<file path="src/rtl/jisuan_out_pkg.sv">
// jisuan_out_pkg
// Shared types and constants for the password output collector.
//   - PWD_LEN     : default password width in bytes (from `OUTPUT_LEN)
//   - pwd_t       : one password, PWD_LEN*8 bits
//   - CH_W()      : channel index width, never narrower than one bit
//   - entry_t     : FIFO entry, password plus source channel tag when
//                   JISUAN_OUT_CHID_EN is defined
//   - FOUND_CNT_W : width of the saturating found-result counter
// Optional feature macro: JISUAN_OUT_CHID_EN

`ifndef OUTPUT_LEN
`define OUTPUT_LEN 8
`endif

package jisuan_out_pkg;

  localparam int PWD_LEN     = `OUTPUT_LEN;
  localparam int FOUND_CNT_W = 16;
  localparam int MAX_CH_W    = 4;

  typedef logic [PWD_LEN*8-1:0] pwd_t;

  // $clog2 collapses to 0 for a single channel; keep index vectors legal.
  function automatic int CH_W(input int n);
    return (n <= 1) ? 1 : $clog2(n);
  endfunction

  typedef struct packed {
`ifdef JISUAN_OUT_CHID_EN
    logic [MAX_CH_W-1:0] ch;
`endif
    pwd_t pwd;
  } entry_t;

endpackage

</file>
<file path="src/rtl/password_out_mux_rr_arb.sv">
// rr_arb
// Purely combinational round-robin arbiter. The search starts at the
// channel after last_grant and wraps modulo N.
//   req        : request vector, one bit per channel
//   last_grant : index of the most recently served channel
//   en         : when low the one-hot grant is suppressed
//   gnt        : one-hot grant (all zero when disabled or no request)
//   gnt_idx    : index of the winning requester (0 when none)

module rr_arb
  import jisuan_out_pkg::*;
#(
  parameter int N = 4,
  localparam int W = CH_W(N)
) (
  input  logic [N-1:0] req,
  input  logic [W-1:0] last_grant,
  input  logic         en,
  output logic [N-1:0] gnt,
  output logic [W-1:0] gnt_idx
);

  logic [W-1:0] cand;
  logic         hit;

  // Walk the channels starting just after the last winner; the first
  // requester found wins. gnt_idx is computed even while disabled so the
  // data select path does not depend on FIFO space or flush.
  always_comb begin
    gnt     = '0;
    gnt_idx = '0;
    cand    = '0;
    hit     = 1'b0;
    for (int i = 1; i <= N; i++) begin
      cand = W'((int'(last_grant) + i) % N);
      if (!hit && req[cand]) begin
        hit     = 1'b1;
        gnt_idx = cand;
      end
    end
    if (en && hit) begin
      gnt[gnt_idx] = 1'b1;
    end
  end

endmodule

</file>
<file path="src/rtl/password_out_mux.sv">
// password_out_mux
// Collects found passwords from CH_NUM compute engines through a
// round-robin arbiter into a DEPTH-entry FIFO that drains to a single
// valid/ready output.
//   clk, rst    : clock, asynchronous active-high reset
//   flush       : synchronous FIFO clear (keeps last_grant and found_cnt)
//   in_vld      : per-channel result valid
//   in_rdy      : per-channel accept, at most one bit high
//   password_i  : channel k at [k*OUT_LEN*8 +: OUT_LEN*8]
//   out_vld     : FIFO head valid
//   out_rdy     : downstream accept
//   password_o  : FIFO head password
//   out_ch      : FIFO head source channel (only with JISUAN_OUT_CHID_EN)
//   found_cnt   : accepted-result count, saturating at all ones
// Optional feature macro: JISUAN_OUT_CHID_EN

`ifndef OUTPUT_LEN
`define OUTPUT_LEN 8
`endif

module password_out_mux
  import jisuan_out_pkg::*;
#(
  parameter int CH_NUM  = 4,
  parameter int OUT_LEN = `OUTPUT_LEN,
  parameter int DEPTH   = 4
) (
  input  logic                        clk,
  input  logic                        rst,
  input  logic                        flush,
  input  logic [CH_NUM-1:0]           in_vld,
  output logic [CH_NUM-1:0]           in_rdy,
  input  logic [CH_NUM*OUT_LEN*8-1:0] password_i,
  output logic                        out_vld,
  input  logic                        out_rdy,
  output logic [OUT_LEN*8-1:0]        password_o,
`ifdef JISUAN_OUT_CHID_EN
  output logic [$clog2(CH_NUM)-1:0]   out_ch,
`endif
  output logic [FOUND_CNT_W-1:0]      found_cnt
);

  localparam int AW = $clog2(DEPTH);
  localparam int PW = OUT_LEN * 8;
  localparam int GW = CH_W(CH_NUM);

  logic [PW-1:0]          mem_pwd [DEPTH];
`ifdef JISUAN_OUT_CHID_EN
  logic [GW-1:0]          mem_ch  [DEPTH];
`endif
  logic [AW-1:0]          wr_ptr;
  logic [AW-1:0]          rd_ptr;
  logic [AW:0]            count;
  logic [GW-1:0]          last_grant;
  logic [FOUND_CNT_W-1:0] found_q;

  logic                   arb_en;
  logic [GW-1:0]          gnt_idx;
  logic [PW-1:0]          pwd_in;
  logic                   push;
  logic                   pop;

  // Grants are withheld while full, flushing or in reset, so in_rdy has
  // no path from out_rdy; freed space shows up one cycle after a pop.
  assign arb_en = (count < (AW+1)'(DEPTH)) && !flush && !rst;

  rr_arb #(.N(CH_NUM)) u_arb (
    .req        (in_vld),
    .last_grant (last_grant),
    .en         (arb_en),
    .gnt        (in_rdy),
    .gnt_idx    (gnt_idx)
  );

  assign push   = |in_rdy;
  assign pop    = out_vld && out_rdy;
  assign pwd_in = password_i[gnt_idx*PW +: PW];

  assign out_vld    = (count != '0);
  assign password_o = mem_pwd[rd_ptr];
`ifdef JISUAN_OUT_CHID_EN
  assign out_ch     = mem_ch[rd_ptr];
`endif
  assign found_cnt  = found_q;

  // FIFO storage, pointers, arbiter history and the result counter.
  // Flush only empties the FIFO; a pop presented on the flush edge is
  // dropped and the arbiter has already refused any push.
  always_ff @(posedge clk or posedge rst) begin
    if (rst) begin
      wr_ptr     <= '0;
      rd_ptr     <= '0;
      count      <= '0;
      last_grant <= GW'(CH_NUM - 1);
      found_q    <= '0;
      for (int i = 0; i < DEPTH; i++) begin
        mem_pwd[i] <= '0;
`ifdef JISUAN_OUT_CHID_EN
        mem_ch[i]  <= '0;
`endif
      end
    end else if (flush) begin
      wr_ptr <= '0;
      rd_ptr <= '0;
      count  <= '0;
    end else begin
      if (push) begin
        mem_pwd[wr_ptr] <= pwd_in;
`ifdef JISUAN_OUT_CHID_EN
        mem_ch[wr_ptr]  <= gnt_idx;
`endif
        wr_ptr     <= wr_ptr + 1'b1;
        last_grant <= gnt_idx;
        if (found_q != '1) begin
          found_q <= found_q + 1'b1;
        end
      end
      if (pop) begin
        rd_ptr <= rd_ptr + 1'b1;
      end
      case ({push, pop})
        2'b10:   count <= count + 1'b1;
        2'b01:   count <= count - 1'b1;
        default: count <= count;
      endcase
    end
  end

endmodule

</file>
<file path="config.mk">
export PLATFORM = ihp-sg13g2
export DESIGN_NAME = password_out_mux
export DESIGN_NICKNAME = d
export VERILOG_FILES = /design/src/rtl/jisuan_out_pkg.sv /design/src/rtl/password_out_mux_rr_arb.sv /design/src/rtl/password_out_mux.sv
export SDC_FILE = /design/constraint.sdc
export NUM_CORES = 1
export LEC_CHECK = 0
export BUFFER_PORTS_ARGS = -buffer_cell sg13g2_buf_2
export CAP_MARGIN = 20
export CORE_UTILIZATION = 30
export DETAILED_ROUTE_END_ITERATION = 16
export PLACE_DENSITY = 0.43
export SETUP_SLACK_MARGIN = 0.3
export SYNTH_ARGS = -nofsm -noshare
export SYNTH_HDL_FRONTEND = slang
export SYNTH_SLANG_ARGS = --single-unit
</file>
<file path="constraint.sdc">
create_clock -name clk -period 14.3 [get_ports clk]
set_input_delay 1.43 -clock clk [delete_from_list [all_inputs] [get_ports clk]]
set_output_delay 1.43 -clock clk [all_outputs]
set_load 0.02 [all_outputs]
</file>
==> results of run 1 <==
## state kept, by name, indices dropped and copies added (netlist names)
name / flops
mem_pwd: 256
found_cnt: 16
count: 3
last_grant: 2
rd_ptr: 2
wr_ptr: 2
## placed cells by master, fill, tap and decap left out, types with 136 or more instances in the layout
master,n
inv_1,136
a21oi_2,202
or3_1,254
nor2b_1,385
buf_2,348
dfrbpq_1,281
o21ai_1,136
a21oi_1,315
a221oi_1,257
buf_1,418
## power groups by stage
stage	Combinational [uW]	Sequential (uW)	Clock [uW]
CTS	860	1440	783
global placement	854	1440	0
floorplan	658	1440	0
detailed placement	855	1450	0
global route	931	1460	812
finish	853	1440	782
## per-layer routing
layer	up-vias	share of wire [%]	global-route usage (%)
Metal5	-	0.11	0.04164
Metal4	4	2.5	0.1237
Metal3	496	49	17.96
Metal2	10790	48	22.30
Metal1	10770	-	-
## worst max-delay path, cell delays in order (launching register included)
cell and delay (ns):
dfrbpq_1 0.36, buf_1 0.35, buf_1 0.40, buf_1 0.42, buf_1 0.45, mux4_1 0.38
buf_2 0.13
## metrics by stage
| step | cell area (um^2) | util (%) | total power [uW] |
|---|---|---|---|
| after floorplan | 43230 | - | 2098 |
| after global placement | 43400 | 30.28 | 2298 |
| after detailed placement | 43400 | 30.28 | 2302 |
| after CTS | 45670 | 31.86 | 3082 |
| after global routing | 45670 | 31.86 | 3199 |
| final | 45670 | 31.86 | 3075 |
## final cells by class
cell class	instances	area, um^2	area share [%]
multi-input combinational	1846	22710	49.72
sequential	281	13770	30.14
clock inverter	1	5.443	0.01192
timing repair buffer	766	6191	13.55
inverter	135	734.8	1.609
clock buffer	50	2268	4.966
## cell families (layout without fill, tap and decap cells)
| group | count (synthesis) | count (layout) | synth area share, % |
|---|---|---|---|
| AOI/OAI and AO/OA | 921 | 921 | 25.19 |
| xor gates and xnor gates | 13 | 13 | 0.4365 |
| buffers and inverters | 675 | 952 | 15.62 |
| DFF | 281 | 281 | 31.85 |
| muxes | 66 | 66 | 5.725 |
| and+or+nand+nor | 846 | 846 | 21.18 |
## synth_stat cells
cell,instances
or2_1,3
nor4_2,7
buf_8,63
nor2_1,13
and4_1,3
or3_1,254
dfrbpq_1,281
nor2b_1,385
nand2b_1,9
a21oi_1,315
xnor2_1,7
a21oi_2,202
buf_16,2
o21ai_1,136
nor3_1,7
a22oi_1,2
a221oi_1,257
and3_1,131
and2_1,2
buf_4,76
nand4_1,3
xor2_1,6
nand3_1,14
nor3_2,2
mux2_1,2
buf_1,156
mux4_1,64
inv_1,135
nand2_1,12
nand3b_1,1
a21o_1,9
buf_2,243
## final timing paths
check	slack, ns	to	cells past startpoint	from
worst max register to register	11.26	mem_pwd[160]	11	last_grant[1]
worst min register to register	0.30	found_cnt[3]	2	found_cnt[3]
worst max-delay path	10.08	password_o[44]	6	rd_ptr[0]
max in group asynchronous	10.82	mem_pwd[124]	9	rst
min in group asynchronous	1.61	mem_pwd[143]	2	rst
worst min-delay path	0.30	found_cnt[3]	2	found_cnt[3]
==> flow_summary.yaml, run 1 <==
clock_network:
  cts_sinks: 281
  cts.htree.levels: 3
  cts_buffer_depth: 3
  cts_resized: 0
  root_buffer: "buf_16"
  cts_hold_buf: 0
  clk_pin_slew_ns: 0.03
  cts_setup_buffers: 0
  cts_buffers: 45
  cts_tree: "built"
  clk_latency_ns: 0.28
layout:
  fillers: 9616
  drive_gt1_share_pct: 19.78
  diodes: 0
  area_delta_synth_final_pct: 5.662
  finalNetCount: 3339
  fin_cells: 3079
global_routing:
  grt_pass1_vias: 23260
  grt_max_degree: 9
  grt_pass1_wl_um: 195000
  grt_overflow: 0
  antenna_found_initial: 0
  grt_usage_pct: 10.03
timing:
  relSlewSlack_pct: 75.51
  fmax_mhz: 237.1
  finalHoldViolations: 0
  fin_hold_ws_ns: 0.3006
  worstMarginPinSlew_ns: 0.6140
  drv_slew: 0
  fanout_violations: 0
  period_share_pct: 29.50
  worst_slack_ns: 10.08
  final-setup-viol-count: 0
  rsz0062_at_grt: "no"
  tns_ns: 0
  skew_ns: 0.008304
  fin_crit_ns: 4.218
placement:
  dp.cells: 3028
  port_buffers: 348
  hpwl_um: 108600
  globalplace.congestion: 0.5678
  dp_slack_ns: 10.07
detailed_routing:
  route.metal4.wl_um: 3380
  viasPerCell: 7.164
  drtIter0Drc: 1361
  vias: 22060
  wl_um: 136800
  first_pass_iters: 5
  wl_metal3_um: 67250
  post_drt_wl_per_cell_um: 44.44
  drc: 0
  wl_metal2_um: 66050
  ant_nets: 0
logic_synthesis:
  avgSynthCellArea_um2: 15.43
  yosys_warnings: 1
  synthTopCellsByArea: "dfrbpq_1 (32%), a221oi_1 (8.6%), nor2b_1 (8.1%), or3_1 (7.5%), a21oi_2 (6.8%)"
  synth_top_area_share_pct: 31.85
  synth_largest_area_cell: "dfrbpq_1"
  ys_seq_elements: 281
  yosysSeqAreaShare_pct: 31.85
  synth_area_um2: 43230
  synth_cell_types: 32
  synthesis.nets: 3066
  synth_cells: 2802
pwr:
  p_per_area_nw_per_um2: 67.33
  p_int_uw: 2247
  peakVddDrop_v: 0.001088
  p_leak_uw: 6.316
  p_seq_share_pct: 46.8
  p_comb_share_pct: 27.7
  p_sw_uw: 821.7
  swShare_pct: 26.72
  power_frac_clock_pct: 25.4
die:
  rows: 100
  start_util_pct: 30.16
  core_um2: 143300
  die_h_um: 414.6
  die-area_um2: 171900
  io_pins: 349
  chipWidth_um: 414.6
  tapCellCount: 0
run_status:
  status: "complete, no violations"
critical_path:
  crit_required_ns: 12.87
  crit_path_max_fanout: 7
  cp-start-kind: "flip-flop"
  crit_type: "reg2out"
  endpoint_kind: "primary output"
  arrival_ns: 2.79
job:
  drv_cap: 0
min_path:
  hold_class: "reg2reg"
No activity file was read; power rests on OpenSTA's default activity.
==> inputs of run 2 (changes only) <==
--- a/config.mk
+++ b/config.mk
@@ -5,11 +5,12 @@
 export SDC_FILE = /design/constraint.sdc
 export NUM_CORES = 1
 export LEC_CHECK = 0
+export ABC_AREA = 1
 export BUFFER_PORTS_ARGS = -buffer_cell sg13g2_buf_2
 export CAP_MARGIN = 20
 export CORE_UTILIZATION = 30
 export DETAILED_ROUTE_END_ITERATION = 16
-export PLACE_DENSITY = 0.43
+export PLACE_DENSITY = 0.46
 export SETUP_SLACK_MARGIN = 0.3
 export SYNTH_ARGS = -nofsm -noshare
 export SYNTH_HDL_FRONTEND = slang
==> constraint.sdc (replaced) <==
create_clock -name clk -period 4.18 [get_ports clk]
set_input_delay 0.418 -clock clk [delete_from_list [all_inputs] [get_ports clk]]
set_output_delay 0.418 -clock clk [all_outputs]
set_load 0.02 [all_outputs]
==> flow_summary.yaml, run 2 <==
layout:
  layout_common_cells: "nand2_1 (484), a21oi_1 (389), buf_2 (355), nor2_1 (350), dfrbpq_1 (281)"
  final_common_cell: "nand2_1"
  finalNetCount: 2663
  area_delta_synth_final_pct: 22.91
  largest_reg_flops: 256
  diodes: 0
  largest_register: "mem_pwd"
  drive_gt1_share_pct: 17.98
placement:
  globalplace.congestion: 0.6007
  port_buffers: 348
  dp_slack_ns: 1.275
  hpwl_um: 58430
clock_network:
  cts_hold_buf: 0
  cts_sinks: 281
  cts_resized: 0
  root_buffer: "buf_16"
  clk_pin_slew_ns: 0.03
  clk_latency_ns: 0.27
  cts.htree.levels: 3
  cts_buffer_depth: 3
  cts_buffers: 45
  cts_tree: "built"
  cts_setup_buffers: 0
critical_path:
  worstReg2RegStart: "last_grant[0]"
  cp-start-kind: "flip-flop"
  r2r_slack_ns: 1.45
  crit_type: "reg2reg"
  arrival_ns: 2.88
  ff2ff_path_depth: 16
  crit_path_max_fanout: 8
  crit_required_ns: 4.32
  r2r-end: "mem_pwd[172]"
  endpoint_kind: "flip-flop"
global_routing:
  grt_max_degree: 9
  grt_pass1_vias: 15320
  grt_usage_pct: 8.361
  grt_overflow: 0
  antenna_found_initial: 0
  grt_pass1_wl_um: 109100
detailed_routing:
  wl_metal2_um: 36930
  route.metal4.wl_um: 782
  ant_nets: 0
  vias: 14290
  first_pass_iters: 4
  wl_um: 72430
  drtIter0Drc: 491
  drc: 0
  wl_metal3_um: 34710
  post_drt_wl_per_cell_um: 30.14
  viasPerCell: 5.946
logic_synthesis:
  synth_ff_type: "dfrbpq_1"
  ys_seq_elements: 281
  synth_top_area_share_pct: 51.23
  synthTopCellsByCount: "nand2_1 (484), a21oi_1 (389), nor2_1 (350)"
  synth_cells: 1899
  synth_largest_area_cell: "dfrbpq_1"
  avgSynthCellArea_um2: 14.15
  synthTopCellsByArea: "dfrbpq_1 (51%), a21oi_1 (13%), nand2_1 (13%), nor2_1 (9.5%), buf_1 (3.3%)"
  synthesis.nets: 2163
  synth_area_um2: 26870
  synth_cell_types: 23
  yosys_warnings: 1
  synth_most_common_cell: "nand2_1"
  yosysSeqAreaShare_pct: 51.23
timing:
  worst_slack_ns: 1.449
  tns_ns: 0
  final-setup-viol-count: 0
  skew_ns: 0.004349
  drv_slew: 0
  fin_crit_ns: 2.731
  period_share_pct: 65.34
  finalHoldViolations: 0
  fmax_mhz: 366.1
  fanout_violations: 0
  relSlewSlack_pct: 70.35
  worstMarginPinSlew_ns: 0.7435
  rsz0062_at_grt: "no"
die:
  rows: 78
  chipWidth_um: 334.3
  core_um2: 88030
  io_pins: 349
  tapCellCount: 0
  start_util_pct: 30.53
  die-area_um2: 111700
  die_h_um: 334.3
min_path:
  min_to: "mem_pwd[112]"
  hold_class: "reg2reg"
  worstHoldPathCells: 2
  hp-start: "mem_pwd[112]"
pwr:
  peakVddDrop_v: 0.01015
  p_per_area_nw_per_um2: 405.3
  p_int_uw: 8526
  power_frac_clock_pct: 19.5
  p_leak_uw: 3.581
  swShare_pct: 36.28
  p_comb_share_pct: 39.5
  p_sw_uw: 4857
  p_seq_share_pct: 41.1
run_status:
  status: "complete, no violations"
job:
  drv_cap: 0
[run 2: critical path, stage by stage, from the launching register on]
cell and delay, ns:
dfrbpq_1 0.23, buf_1 0.17, o21ai_1 0.14, inv_1 0.07, nand2_1 0.08, nor2_1 0.09
nand3_1 0.09, nand2_1 0.05, nor2_1 0.07, a21oi_1 0.59, buf_1 0.36, buf_1 0.19
buf_1 0.18, nand2_1 0.08, nand2_1 0.04, nor2_1 0.08, a21oi_1 0.08
[run 2: kinds of logic (layout without fill, tap and decap cells)]
group                  count (synthesis)  count (layout)  share of synthesized area (%)
flip-flops                           281             281                          51.23
AO/OA/AOI/OAI                        465             465                          16.12
buffers and inverters                176             680                          4.794
AND/OR/NAND/NOR                      966             966                          27.25
XOR/XNOR                              11              11                         0.5942
[run 2: worst max path at each step]
stage                             start            to  slack, ns  cells past startpoint
after floorplan                     rst      count[0]       1.16                      1
after global placement        in_vld[0]  mem_pwd[235]       1.31                     17
after detailed placement      in_vld[0]  mem_pwd[172]       1.27                     17
after CTS                 last_grant[0]  mem_pwd[201]       1.35                     16
after global routing      last_grant[0]  mem_pwd[178]       1.01                     16
final                     last_grant[0]  mem_pwd[172]       1.45                     16
[run 2: through the flow]
step	cells	power, uW	hold WS, ns	utilization [%]	area, um^2
after global placement	2352	10890	0.2921	34.94	30750
after detailed placement	2352	10950	0.2931	34.94	30750
after global routing	2403	14400	0.3110	37.52	33030
after CTS	2403	13590	0.3026	37.52	33030
after floorplan	1899	8794	0.2815	-	26870
final	2403	13390	0.2989	37.52	33030
[run 2: routing by layer]
metal / global-route usage, % / part of all wire, % / vias to the layer above
Metal1: - / - / 7493
Metal3: 14.53 / 48 / 126
Metal4: 0 / 1.1 / 0
Metal2: 19.29 / 51 / 6669
Metal5: 0 / 0 / -
[run 2: layout make-up]
class,instances,area (um^2)
timing repair buffer,598,5000
clock inverter,1,5.443
multi-input combinational,1442,11820
inverter,31,170.6
clock buffer,50,2268
fill,5862,55000
sequential,281,13770
[run 2: power by group through the flow]
stage	Clock, uW	Combinational, uW	Sequential [uW]
after detailed placement	0	5430	5520
after CTS	2640	5450	5500
after floorplan	0	3340	5460
after global routing	2740	6080	5580
after global placement	0	5370	5520
final	2600	5290	5500
==> inputs of run 3 (changes only) <==
--- a/config.mk
+++ b/config.mk
@@ -5,12 +5,12 @@
 export SDC_FILE = /design/constraint.sdc
 export NUM_CORES = 1
 export LEC_CHECK = 0
-export ABC_AREA = 1
+export ABC_AREA = 0
 export BUFFER_PORTS_ARGS = -buffer_cell sg13g2_buf_2
 export CAP_MARGIN = 20
 export CORE_UTILIZATION = 30
 export DETAILED_ROUTE_END_ITERATION = 16
-export PLACE_DENSITY = 0.46
+export PLACE_DENSITY = 0.45
 export SETUP_SLACK_MARGIN = 0.3
 export SYNTH_ARGS = -nofsm -noshare
 export SYNTH_HDL_FRONTEND = slang
==> constraint.sdc (replaced) <==
create_clock -name clk -period 2.5 [get_ports clk]
set_input_delay 0.25 -clock clk [delete_from_list [all_inputs] [get_ports clk]]
set_output_delay 0.25 -clock clk [all_outputs]
set_load 0.02 [all_outputs]
==> flow_summary.yaml, run 3 (synthesized netlist as in run 1, its figures left out) <==
placement:
  hpwl_um: 108700
  port_buffers: 348
  place_area_um2: 43990
  globalplace.congestion: 0.5671
die:
  chipWidth_um: 414.6
  core_um2: 143300
  start_util_pct: 30.16
  die-area_um2: 171900
  io_pins: 349
  tapCellCount: 0
  die_h_um: 414.6
  rows: 100
layout:
  area_delta_synth_final_pct: 7.421
  fillers: 9624
  layout_common_cells: "buf_2 (395), buf_1 (391), nor2b_1 (385), a21oi_1 (315), dfrbpq_1 (281)"
  final_area_um2: 46430
  fin_util_pct: 32.39
  final_common_cell: "buf_2"
  diodes: 0
  largest_register: "mem_pwd"
  drive_gt1_share_pct: 22.02
  largest_reg_flops: 256
  finalNetCount: 3389
pwr:
  peakVddDrop_v: 0.008482
  p_sw_uw: 4732
  p_per_area_nw_per_um2: 380.4
  p_leak_uw: 6.271
  finalPower_uw: 17660
  p_comb_share_pct: 28.2
  p_seq_share_pct: 46.6
  power_frac_clock_pct: 25.2
  swShare_pct: 26.79
  p_int_uw: 12930
clock_network:
  cts.htree.levels: 3
  cts_buffers: 45
  cts_hold_buf: 0
  clk_latency_ns: 0.28
  cts_sinks: 281
  cts_buffer_depth: 3
  cts_tree: "built"
  root_buffer: "buf_16"
  clk_pin_slew_ns: 0.03
critical_path:
  crit_path_max_fanout: 8
  crit_type: "reg2reg"
  arrival_ns: 2.24
  cp-start-kind: "flip-flop"
  endpoint_kind: "flip-flop"
  crit_required_ns: 2.66
min_path:
  hold_class: "in2reg"
detailed_routing:
  viasPerCell: 7.121
  vias: 22280
  first_pass_iters: 5
  drc: 0
  wl_um: 136200
  post_drt_wl_per_cell_um: 43.52
  drtIter0Drc: 1708
  ant_nets: 0
timing:
  fin_crit_ns: 2.081
  tns_ns: 0
  fmax_mhz: 480.5
  drv_slew: 0
  rsz0062_at_grt: "yes"
  fanout_violations: 0
  finalHoldViolations: 0
  skew_ns: 0.01195
  period_share_pct: 83.25
  worstMarginPinSlew_ns: 0.6143
  relSlewSlack_pct: 75.50
  final-setup-viol-count: 0
global_routing:
  grt_pass1_wl_um: 193900
  grt_usage_pct: 9.976
  antenna_found_initial: 0
  grt_pass1_vias: 23260
  grt_overflow: 0
  grt_max_degree: 9
job:
  drv_cap: 0
run_status:
  status: "complete, no violations"
run 3: changes by cell type in the layout (fill, tap and decap cells not counted), moves of 70 or more:
cell and delta:
a21oi_1 -74, a221oi_1 +257, buf_1 +149, or3_1 +254, inv_1 +104, nor2_1 -337, nor2b_1 +381, a21oi_2 +202
o21ai_1 +124, nand3_1 -70, and3_1 +131, nand2_1 -472
run 3: cell type report:
type / count / area [um^2] / share of cell area, %
sequential: 281 / 13770 / 29.65
clock buffer: 50 / 2268 / 4.884
clock inverter: 1 / 5.443 / 0.01172
multi-input combinational: 1846 / 22720 / 48.92
inverter: 135 / 740.3 / 1.594
timing repair buffer: 816 / 6938 / 14.94
run 3: final timing paths:
kind	from	to	slack, ns	depth (start not counted)
worst max-delay path	last_grant[1]	mem_pwd[146]	0.42	9
worst min-delay path	flush	wr_ptr[1]	0.19	2
worst min register to register	found_cnt[3]	found_cnt[3]	0.29	2
max in group asynchronous	rst	mem_pwd[115]	1.38	5
worst max register to register	last_grant[1]	mem_pwd[146]	0.42	9
min in group asynchronous	rst	mem_pwd[29]	0.41	3
run 3: repair_timing:
item / 4_1_cts / 5_1_grt
endpoints found under the hold margin: 0 / 0
pin swaps: 1 / 9
setup buffers: 3 / 11
resized for setup: 1 / 3
setup endpoints to repair: 25 / 48
run 3: stage by stage:
stage	instances	hold WS, ns	setup slack (ns)
floorplan	2802	0.2989	0.8130
global placement	3064	0.2820	0.2767
detailed placement	3064	0.2882	0.2295
CTS	3118	0.1312	0.2985
global route	3129	0.1398	0.2854
finish	3129	0.1895	0.4188
run 3: routing by layer:
metal,up-vias,global-route usage (%),part of all wire (%),wire (um)
Metal5,-,0,0.012,16
Metal4,2,0.2716,2.9,3988
Metal3,517,17.37,48,65210
Metal2,10890,22.68,49,66940
Metal1,10880,-,-,-
run 3: critical path, cell delays in order (launching register included):
cell      delay, ns
dfrbpq_1       0.22
buf_1          0.16
nand2_1        0.11
a21o_1         0.26
buf_4          0.17
buf_4          0.12
buf_1          0.18
a221oi_1       0.40
a21oi_1        0.16
or3_1          0.17
run 3: power groups by stage:
stage          registers [uW]  clock network (uW)  logic (uW)
2_1_floorplan            8140                   0        3760
3_3_place_gp             8260                   0        4940
3_5_place_dp             8270                   0        4970
4_1_cts                  8230                4480        5010
5_1_grt                  8320                4650        5440
6_report                 8230                4460        4970
